## config.mk

```make
export PLATFORM = asap7
export DESIGN_NAME = mem_arbiter
export DESIGN_NICKNAME = d
export VERILOG_FILES = /design/src/rtl/mem_arbiter.sv
export SDC_FILE = /design/constraint.sdc
export NUM_CORES = 1
export LEC_CHECK = 0
export BUFFER_PORTS_ARGS = -buffer_cell BUFx2_ASAP7_75t_R
export CAP_MARGIN = 20
export CORE_MARGIN = 0.5
export CORE_UTILIZATION = 48
export CORNER = BC
export CTS_CLUSTER_DIAMETER = 30
export CTS_CLUSTER_SIZE = 8
export DETAILED_ROUTE_END_ITERATION = 8
export PLACE_DENSITY = 0.88
export SLEW_MARGIN = 10
export SYNTH_ARGS = -nofsm -noshare
export SYNTH_HDL_FRONTEND = slang
export SYNTH_SLANG_ARGS = --single-unit
export TNS_END_PERCENT = 10
```

## constraint.sdc

```tcl
# times in ps, capacitances in fF
create_clock -name clk -period 360 [get_ports clk]
set_clock_uncertainty 15 [all_clocks]
set_input_delay 54 -clock clk [delete_from_list [all_inputs] [get_ports clk]]
set_output_delay 54 -clock clk [all_outputs]
set_load 2 [all_outputs]
```

## src/rtl/mem_arbiter.sv

```systemverilog
// mem_arbiter: shares one single-ported synchronous RAM between the CPU
// instruction-fetch port and the load/store port.
// Loads and stores win over fetch because the MEM-stage instruction is older.
// Read data comes back one cycle after the grant, on the port that owned
// that access.
// Optional feature: define ARB_STARVE_GUARD_EN to enable the fetch
// starvation guard. After STARVE_MAX data grants that blocked a pending
// fetch, the guard forces one fetch grant.
module mem_arbiter #(
   parameter int ADDR_W     = 32,
   parameter int DATA_W     = 32,
   parameter int MEM_AW     = 6,
   parameter int STARVE_MAX = 4
) (
   input  logic              clk,
   input  logic              rst,
   // instruction-fetch port
   input  logic              i_req,
   input  logic [ADDR_W-1:0] i_addr,
   output logic              i_gnt,
   output logic              i_valid,
   output logic [DATA_W-1:0] i_rdata,
   output logic              i_stall,
   // load/store port
   input  logic              d_read,
   input  logic              d_write,
   input  logic [ADDR_W-1:0] d_addr,
   input  logic [DATA_W-1:0] d_wdata,
   output logic              d_gnt,
   output logic              d_valid,
   output logic [DATA_W-1:0] d_rdata,
   output logic              d_stall,
   // RAM port
   output logic              mem_en,
   output logic              mem_we,
   output logic [MEM_AW-1:0] mem_addr,
   output logic [DATA_W-1:0] mem_wdata,
   input  logic [DATA_W-1:0] mem_rdata
);

   // Which port the RAM read data belongs to in the current cycle.
   typedef enum logic [1:0] {
      OWN_NONE   = 2'd0,
      OWN_IFETCH = 2'd1,
      OWN_DLOAD  = 2'd2
   } owner_t;

   owner_t            owner;
   owner_t            owner_next;
   logic              d_req;
   logic              force_fetch;
   logic [DATA_W-1:0] i_hold;
   logic [DATA_W-1:0] d_hold;

   // The byte-lane bits and the bits above the RAM size are dropped.
   // This makes out-of-range addresses wrap.
   logic unused_addr_bits;
   assign unused_addr_bits = ^{i_addr[ADDR_W-1:MEM_AW+2], i_addr[1:0],
                               d_addr[ADDR_W-1:MEM_AW+2], d_addr[1:0]};

   assign d_req = d_read | d_write;

`ifdef ARB_STARVE_GUARD_EN
   localparam int CNT_W = $clog2(STARVE_MAX + 1);
   localparam logic [CNT_W-1:0] CNT_MAX = CNT_W'(STARVE_MAX);

   logic [CNT_W-1:0] starve_cnt;

   // This counter tracks data grants that blocked a waiting fetch.
   // It saturates at STARVE_MAX, and any fetch grant clears it.
   always_ff @(posedge clk or posedge rst) begin
      if (rst) begin
         starve_cnt <= '0;
      end else if (i_gnt) begin
         starve_cnt <= '0;
      end else if (d_gnt && i_req && (starve_cnt != CNT_MAX)) begin
         starve_cnt <= starve_cnt + 1'b1;
      end
   end

   assign force_fetch = i_req && (starve_cnt >= CNT_MAX);
`else
   assign force_fetch = 1'b0;
`endif

   // Same-cycle grant: data first unless the guard forces fetch. Reset blocks all grants.
   always_comb begin
      d_gnt = 1'b0;
      i_gnt = 1'b0;
      if (!rst) begin
         if (d_req && !force_fetch) begin
            d_gnt = 1'b1;
         end else if (i_req) begin
            i_gnt = 1'b1;
         end
      end
   end

   assign i_stall = i_req & ~i_gnt;
   assign d_stall = d_req & ~d_gnt;

   // Drive the RAM from the granted port.
   // When both d_read and d_write are high, the write wins.
   always_comb begin
      mem_en    = i_gnt | d_gnt;
      mem_we    = d_gnt & d_write;
      mem_addr  = d_gnt ? d_addr[MEM_AW+1:2] : i_addr[MEM_AW+1:2];
      mem_wdata = d_wdata;
   end

   // Owner register: records which port owns the RAM data due next cycle.
   always_ff @(posedge clk or posedge rst) begin
      if (rst) begin
         owner <= OWN_NONE;
      end else begin
         owner <= owner_next;
      end
   end

   // Next owner comes from this cycle's grant. A store returns nothing, so it gives NONE.
   always_comb begin
      owner_next = OWN_NONE;
      if (d_gnt && !d_write) begin
         owner_next = OWN_DLOAD;
      end else if (i_gnt) begin
         owner_next = OWN_IFETCH;
      end
   end

   // Capture returned words so each port's data holds while its valid is low.
   always_ff @(posedge clk or posedge rst) begin
      if (rst) begin
         i_hold <= '0;
         d_hold <= '0;
      end else begin
         if (owner == OWN_IFETCH) begin
            i_hold <= mem_rdata;
         end
         if (owner == OWN_DLOAD) begin
            d_hold <= mem_rdata;
         end
      end
   end

   // Response outputs: valids decode the owner register.
   // The owning port sees live RAM data, and the other port shows its held word.
   always_comb begin
      i_valid = (owner == OWN_IFETCH);
      d_valid = (owner == OWN_DLOAD);
      i_rdata = i_valid ? mem_rdata : i_hold;
      d_rdata = d_valid ? mem_rdata : d_hold;
   end

endmodule

```

==> results of run 1 <==
-- worst max path at each step --
stage | endpoint | slack (ps) | cells after the start
6_report | d_rdata[0] | 49 | 4
3_5_place_dp | d_rdata[6] | 101 | 4
2_1_floorplan | i_gnt | 97 | 3
5_1_grt | d_rdata[0] | 39 | 4
4_1_cts | d_rdata[6] | 48 | 4
3_3_place_gp | d_rdata[6] | 103 | 4
-- registers in the layout, indices dropped and copies added (netlist names) --
register	cells
i_hold	32
d_hold	32
owner	2
-- where the power goes --
group,internal [uW],leakage (uW),switching [uW],total [uW]
Sequential,289,0.00745,15.7,305
Combinational,119,0.0169,123,242
Clock,91.1,0.00121,99.8,191
Total,499,0.0255,238,737
-- per-layer routing --
layer / GRT usage / wire length [microns]
M6: 0.001111 / 0
M4: 0.06430 / 165
M5: 0.04301 / 61
M7: 0 / 0
M2: 0.2134 / 322
M3: 0.2038 / 484
-- final cells by class --
cell class | instances | area (sq um)
fill | 509 | 36.95
tie | 66 | 2.887
inverter | 70 | 3.164
sequential | 66 | 25.02
clock buffer | 13 | 1.371
timing repair buffer | 130 | 9.521
multi-input combinational | 150 | 14.29
clock inverter | 3 | 0.2333
tap | 72 | 2.100
-- through the flow --
step,cell area [sq um],utilization,cells
3_3_place_gp,56.91,0.5957,553
2_1_floorplan,49.79,-,405
5_1_grt,58.58,0.6132,570
6_report,58.58,0.6132,570
4_1_cts,58.51,0.6125,569
3_5_place_dp,56.91,0.5957,553
-- cell families after synthesis --
family,synth area share
compound gates,0.1696
simple gates,0.1348
buf+inv,0.1618
other cells,0.0009317
flops,0.5329
-- placed cells by master, fill, tap and decap left out --
master       instances
INVx3                3
INVx1               67
OAI21x1              1
INVx5                1
DFFASRHQNx1         66
TIEHIx1             66
BUFx12               2
INVx2                1
BUFx2              137
AO21x1              10
INVx4                1
OA21x2               7
BUFx3                3
AO21x2              59
NOR2x1               3
NAND2x2              2
BUFx8                1
AND2x2               1
AOI21x1              2
AND3x1              65
==> flow_metrics.env, run 1 <==
export IMPL_dr_pass1_iters=3
export IMPL_via_per_inst=6.316
export IMPL_grt_max_degree=68
export IMPL_num_vias=3600
export IMPL_final_layout_size_suffix_gt1_frac=0.4378
export IMPL_cts_htree_levels=3
export IMPL_core_sq_um=95.53
export IMPL_synth_main_ff_cell="DFFASRHQNx1"
export IMPL_power_leakage_uw=0.02552
export IMPL_insertion_delay_ps=44
export IMPL_outcome="finished clean"
export IMPL_cp_top_family="simple AND/OR/NAND/NOR gates"
export IMPL_drv_cap=0
export IMPL_ys_top_cells_by_area="DFFASRHQNx1, AO21x2, AND3x1, INVx1, BUFx2"
export IMPL_ys_warn_count=1
export IMPL_antenna_left=0
export IMPL_reg2regPathDepth=3
export IMPL_p_total_uw=737.1
export IMPL_power_density_nw_per_um2=12580
export IMPL_min_path_type="in2reg"
export IMPL_tightest_slew_ps=158.9
export IMPL_overflow=0
export IMPL_worst_path_buf_inv=2
export IMPL_setup_worst_path_end_class="output pin"
export IMPL_totalWireLength_mm=1.034
export IMPL_synth_seq_area_share=0.5329
export IMPL_grt_use_total=0.1060
export IMPL_cts_resized=0
export IMPL_crit_type="reg2out"
export IMPL_place_congestion=0.5962
export IMPL_die_w_microns=10.89
export IMPL_io_pins=243
export IMPL_antennaDiodeCount=0
export IMPL_slew_headroom=0.5034
export IMPL_period_needed_ps=310.9
export IMPL_wl_per_cell_microns=1.814
export IMPL_crit_required_ps=291
export IMPL_rrSetupSlack_ps=150
export IMPL_cts_buffers=9
export IMPL_first_global_vias=3413
export IMPL_synth_cells=340
export IMPL_yosysMostFrequentCell="INVx1"
export IMPL_cts_tree="built"
export IMPL_clk_pin_slew_ps=24
export IMPL_r2r_end="d_hold[9]$_DFF_PP0_"
export IMPL_dp_hpwl_microns=723.3
export IMPL_slew_violations=0
export IMPL_regToRegStartpoint="owner[0]$_DFF_PP0_"
export IMPL_setup_violations_final=0
export IMPL_row_count=36
export IMPL_cts_sinks=66
export IMPL_cts_root_buffer="BUFx2"
export IMPL_synthTopCellsByCount="INVx1, DFFASRHQNx1, AND3x1, AO21x2, BUFx2"
export IMPL_worst_hold_path_endpoint="owner[0]$_DFF_PP0_"
export IMPL_synth_area_per_cell_sq_um=0.1381
export IMPL_critPathArrivalTime_ps=242
export IMPL_rsz0062_at_grt="false"
export IMPL_crit_fanout=33
export IMPL_cp_cell_sequence="BUFx3 -> NAND2x2 -> AO21x2 -> BUFx2"
export IMPL_whs_ps=3.827
export IMPL_fin_crit_sh=0.8636
export IMPL_crit_start="owner[0]$_DFF_PP0_"
export IMPL_setup_ws_ps=49.09
export IMPL_startpoint_type="flop"
export IMPL_initial_core_util=0.4915
export IMPL_postCtsSetupRepairBufs=0
export IMPL_hold_viol=0
export IMPL_worst_hold_startpoint="i_req"
export IMPL_nets=626
export IMPL_cpPeakStageDelay_ps=58
export IMPL_yosys_area_top_type_share=0.5329
export IMPL_yosys_area_top_type="DFFASRHQNx1"
export IMPL_worstHoldPathCells=2
export IMPL_async_reset_ff_frac=1.000
export IMPL_synth_area_sq_um=46.95
export IMPL_die_y_microns=10.89
export IMPL_synth_ff_latch_count=66
export IMPL_area_growth_pct=24.78
export IMPL_drc_errors=0
export IMPL_drtIter0Drc=98
export IMPL_cpMaxStageDelayCell="NAND2x2"
export IMPL_numPortBuffers=126
export IMPL_clock_path_buffers=2
export IMPL_pre_cts_ws_ps=100.8
export IMPL_fin_setup_tns_ps=0
export IMPL_fmax_mhz=3216
export IMPL_die_area_sq_um=118.6
export IMPL_peakVddDrop_v=0.003289
export IMPL_grt_pass1_wl_mm=1.625
export IMPL_ctsHoldBuffers=0
export IMPL_yosysUniqueCellTypes=19
Power figures use the tool's default switching activity.
==> run 2: changes to the inputs <==
--- a/config.mk
+++ b/config.mk
@@ -14,6 +14,8 @@
 export CTS_CLUSTER_SIZE = 8
 export DETAILED_ROUTE_END_ITERATION = 8
 export PLACE_DENSITY = 0.88
+export RECOVER_POWER = 50
+export SKIP_CTS_REPAIR_TIMING = 1
 export SLEW_MARGIN = 10
 export SYNTH_ARGS = -nofsm -noshare
 export SYNTH_HDL_FRONTEND = slang
==> run 2 against run 1 <==
Effect of this change:
- register-to-register slack about the same
- first-iteration DRC count stayed put
- sequential power barely moved
- flip-flop and latch count unchanged
- combinational power barely moved
- utilization about the same
==> flow_metrics.env, run 2 (synthesis results as in run 1) <==
export IMPL_outcome="finished clean"
export IMPL_startpoint_type="flop"
export IMPL_power_density_nw_per_um2=12590
export IMPL_drv_cap=0
export IMPL_reg2regPathDepth=3
export IMPL_top_usage_layer="M2"
export IMPL_worst_hold_path_endpoint="owner[0]$_DFF_PP0_"
export IMPL_crit_required_ps=291
export IMPL_first_global_vias=3413
export IMPL_via_per_inst=6.309
export IMPL_nets=626
export IMPL_die_w_microns=10.89
export IMPL_overflow=0
export IMPL_slew_violations=0
export IMPL_rsz0062_at_grt="false"
export IMPL_hold_viol=0
export IMPL_power_leakage_uw=0.02548
export IMPL_cts_tree="built"
export IMPL_slew_headroom=0.3137
export IMPL_wl_per_cell_microns=1.812
export IMPL_regToRegStartpoint="owner[0]$_DFF_PP0_"
export IMPL_antennaDiodeCount=0
export IMPL_r2r_end="d_hold[9]$_DFF_PP0_"
export IMPL_cp_cell_sequence="BUFx3 -> NAND2x2 -> AO21x2 -> BUFx2"
export IMPL_die_area_sq_um=118.6
export IMPL_final_area_sq_um=58.55
export IMPL_clk_pin_slew_ps=24
export IMPL_min_path_type="in2reg"
export IMPL_cts_buffers=9
export IMPL_grt_use_total=0.1060
export IMPL_setup_worst_path_end_class="output pin"
export IMPL_final_layout_size_suffix_gt1_frac=0.4357
export IMPL_worstHoldPathCells=2
export IMPL_totalWireLength_mm=1.033
export IMPL_insertion_delay_ps=44
export IMPL_num_vias=3596
export IMPL_cts_sinks=66
export IMPL_die_y_microns=10.89
export IMPL_io_pins=243
export IMPL_tightest_slew_ps=219.6
export IMPL_crit_fanout=33
export IMPL_rrSetupSlack_ps=150
export IMPL_clock_path_buffers=2
export IMPL_cpPeakStageDelay_ps=58
export IMPL_critPathArrivalTime_ps=242
export IMPL_fin_crit_sh=0.8636
export IMPL_worst_hold_startpoint="i_req"
export IMPL_top_regs="d_hold (32), i_hold (32), owner (2)"
export IMPL_area_growth_pct=24.72
export IMPL_dp_hpwl_microns=723.3
export IMPL_use_m2=0.2134
export IMPL_placed_cell_area_sq_um=56.91
export IMPL_fmax_mhz=3216
export IMPL_place_congestion=0.5962
export IMPL_cts_htree_levels=3
export IMPL_drtIter0Drc=98
export IMPL_fin_setup_tns_ps=0
export IMPL_dr_pass1_iters=3
export IMPL_numPortBuffers=126
export IMPL_setup_violations_final=0
export IMPL_grt_max_degree=68
export IMPL_antenna_left=0
export IMPL_core_sq_um=95.53
export IMPL_grtUsagem4=0.06430
export IMPL_drc_errors=0
export IMPL_grt_pass1_wl_mm=1.625
export IMPL_layout_common_cells="BUFx2, INVx1, DFFASRHQNx1, TIEHIx1, AND3x1"
export IMPL_cpMaxStageDelayCell="NAND2x2"
export IMPL_grtUsagem3=0.2038
export IMPL_peakVddDrop_v=0.003290
export IMPL_final_common_cell="BUFx2"
export IMPL_row_count=36
export IMPL_initial_core_util=0.4915
export IMPL_period_needed_ps=310.9
export IMPL_cts_root_buffer="BUFx2"
export IMPL_crit_type="reg2out"
==> run 2: power by group <==
group	switching (uW)	leakage, uW	internal, uW
Sequential	15.7	0.00745	289
Combinational	123	0.0168	119
Clock	99.8	0.00121	91.1
==> run 2: per-stage QoR <==
stage / cells / setup WS (ps) / power, uW / utilization / hold slack, ps
after detailed placement: 553 / 100.8 / 552.4 / 0.5957 / 30.66
after global placement: 553 / 102.6 / 549.3 / 0.5957 / 30.41
after floorplan: 405 / 96.91 / 478.1 / - / 32.21
after CTS: 569 / 48.48 / 738.9 / 0.6125 / 1.773
after global routing: 570 / 38.91 / 760.9 / 0.6129 / 0.5679
final: 570 / 49.09 / 737.1 / 0.6129 / 3.830
==> run 2: final cells by class <==
type / count / area [sq um]
Clock buffer: 13 / 1.371
Sequential cell: 66 / 25.02
Tap cell: 72 / 2.100
Multi-Input combinational cell: 150 / 14.29
Fill cell: 508 / 36.97
Clock inverter: 3 / 0.2333
Timing Repair Buffer: 130 / 9.506
Inverter: 70 / 3.149
Tie cell: 66 / 2.887
==> run 2: metal layers <==
layer,wire [microns],up-vias,part of all wire
M1,-,1283,-
M2,322,1838,0.31
M3,484,343,0.47
M4,165,128,0.16
M5,61,4,0.059
M6,0,0,0
M7,0,-,0
==> run 2: how the worst max path moves through the flow <==
stage	startpoint	to	cells past startpoint
3_3_place_gp	owner[0]$_DFF_PP0_	d_rdata[6]	4
6_report	owner[0]$_DFF_PP0_	d_rdata[0]	4
4_1_cts	owner[0]$_DFF_PP0_	d_rdata[6]	4
2_1_floorplan	rst	i_gnt	3
5_1_grt	owner[0]$_DFF_PP0_	d_rdata[0]	4
3_5_place_dp	owner[0]$_DFF_PP0_	d_rdata[6]	4
==> run 2: worst max-delay path: cells and delay by family, from the launching register on <==
family          cells  cell delay, ps
compound gates      1              30
buf+inv             2              54
flops               1              51
simple gates        1              58
==> run 3: changes to the inputs <==
==> constraint.sdc (replaced) <==
# times in ps, capacitances in fF
create_clock -name clk -period 360 [get_ports clk]
set_clock_uncertainty 15 [all_clocks]
set_input_delay 54 -clock clk [delete_from_list [all_inputs] [get_ports clk]]
set_output_delay 54 -clock clk [all_outputs]
set_load 10 [all_outputs]
==> run 3 against run 2 <==
Effect of this change:
- power up 24%
- register-to-register slack worse by 30 ps
- via count is 0.72% higher
- flip-flop and latch count unchanged
- hold slack improved by 0.27 ps
- clock power barely moved
- die area is the same
- sequential power about the same
- cell count rose by 0.18%
- critical endpoint is now d_rdata[6]
- largest cell class unchanged
==> flow_metrics.env, run 3 (synthesis results as in run 1) <==
export IMPL_multi_input_area_sq_um=14.29
export IMPL_top_regs="d_hold (32), i_hold (32), owner (2)"
export IMPL_antenna_left=0
export IMPL_wl_per_cell_microns=1.856
export IMPL_cts_root_buffer="BUFx2"
export IMPL_layout_common_cells="BUFx2, INVx1, DFFASRHQNx1, TIEHIx1, AND3x1"
export IMPL_slew_headroom=0.3372
export IMPL_cp_cell_sequence="INVx5 -> NAND2x2 -> OA21x2 -> BUFx2"
export IMPL_cts_sinks=66
export IMPL_period_needed_ps=354.0
export IMPL_die_y_microns=10.89
export IMPL_totalWireLength_mm=1.060
export IMPL_row_count=36
export IMPL_rrSetupSlack_ps=120
export IMPL_numPortBuffers=126
export IMPL_first_global_vias=3523
export IMPL_crit_type="reg2out"
export IMPL_final_area_sq_um=58.79
export IMPL_nets=627
export IMPL_cpMaxStageDelayCell="DFFASRHQNx1"
export IMPL_cts_htree_levels=3
export IMPL_clk_pin_slew_ps=24
export IMPL_regToRegStartpoint="owner[1]$_DFF_PP0_"
export IMPL_power_density_nw_per_um2=15490
export IMPL_whs_ps=4.101
export IMPL_io_pins=243
export IMPL_dr_pass1_iters=2
export IMPL_regArea_sq_um=25.02
export IMPL_die_area_sq_um=118.6
export IMPL_slew_violations=0
export IMPL_hold_viol=0
export IMPL_startpoint_type="flop"
export IMPL_fin_cells=571
export IMPL_area_growth_pct=25.22
export IMPL_placed_cell_area_sq_um=56.99
export IMPL_power_leakage_uw=0.02587
export IMPL_outcome="finished clean"
export IMPL_via_per_inst=6.343
export IMPL_drtIter0Drc=93
export IMPL_crit_fanout=33
export IMPL_crit_required_ps=291
export IMPL_fin_crit_sh=0.9833
export IMPL_placed_cells=554
export IMPL_r2r_end="d_hold[6]$_DFF_PP0_"
export IMPL_fmax_mhz=2825
export IMPL_critPathArrivalTime_ps=285
export IMPL_grt_pass1_wl_mm=1.691
export IMPL_dp_hpwl_microns=760
export IMPL_min_path_type="in2reg"
export IMPL_tightest_slew_ps=212.1
export IMPL_fin_util=0.6154
export IMPL_grt_use_total=0.1101
export IMPL_clock_path_buffers=2
export IMPL_num_vias=3622
export IMPL_setup_violations_final=0
export IMPL_antennaDiodeCount=0
export IMPL_core_sq_um=95.53
export IMPL_grt_max_degree=68
export IMPL_reg2regPathDepth=3
export IMPL_setup_worst_path_end_class="output pin"
export IMPL_cpPeakStageDelay_ps=83
export IMPL_cts_tree="built"
export IMPL_overflow=0
export IMPL_cts_buffers=9
export IMPL_drv_cap=0
export IMPL_worst_hold_path_endpoint="owner[0]$_DFF_PP0_"
export IMPL_drc_errors=0
export IMPL_insertion_delay_ps=45
export IMPL_peakVddDrop_v=0.004727
export IMPL_nFillCells=490
export IMPL_initial_core_util=0.4915
export IMPL_worstHoldPathCells=2
export IMPL_die_w_microns=10.89
export IMPL_rsz0062_at_grt="true"
export IMPL_worst_hold_startpoint="i_req"
export IMPL_place_congestion=0.5925
export IMPL_crit_start="owner[1]$_DFF_PP0_"
export IMPL_final_common_cell="BUFx2"
export IMPL_final_layout_size_suffix_gt1_frac=0.4369
[run 3: worst max path at each step]
stage	end	slack (ps)	depth (start not counted)
floorplan	d_stall	70	3
global placement	d_rdata[6]	59	4
detailed placement	d_rdata[6]	56	4
CTS	d_rdata[6]	4	4
global route	d_rdata[6]	-4	4
finish	d_rdata[6]	6	4
[run 3: stage by stage]
step                total power (uW)  setup slack, ps  TNS [ps]
floorplan                      669.1            69.93         0
global placement               718.0            58.74         0
detailed placement             721.8            55.91         0
CTS                            908.0            3.912         0
global route                   932.1           -3.869    -10.55
finish                         910.4            5.997         0
[run 3: final cells by class]
class	count	share of cell area
tie	66	0.04911
sequential	66	0.4256
clock buffer	13	0.02331
timing repair buffer	131	0.1654
tap	72	0.03571
multi-input combinational	150	0.2431
clock inverter	3	0.003968
inverter	70	0.05382
[run 3: critical path, delay by kind of cell, from the launching register on]
kind	cells	cell delay [ps]
flops	1	83
buf+inv	2	61
compound gates	1	30
simple gates	1	57
[run 3: power breakdown]
group | leakage (uW) | internal (uW) | switching [uW]
registers | 0.00745 | 289 | 17.0
clock network | 0.00121 | 91.2 | 101
logic | 0.0172 | 124 | 289
total | 0.0259 | 504 | 406
[run 3: per-layer routing]
| metal | track usage | vias to the layer above | routed length (microns) |
|---|---|---|---|
| M2 | 0.2213 | 1865 | 335 |
| M3 | 0.2172 | 337 | 505 |
| M1 | - | 1285 | - |
| M7 | 0 | - | 0 |
| M5 | 0.04093 | 4 | 57 |
| M6 | 0.001111 | 0 | 0 |
| M4 | 0.06363 | 131 | 161 |
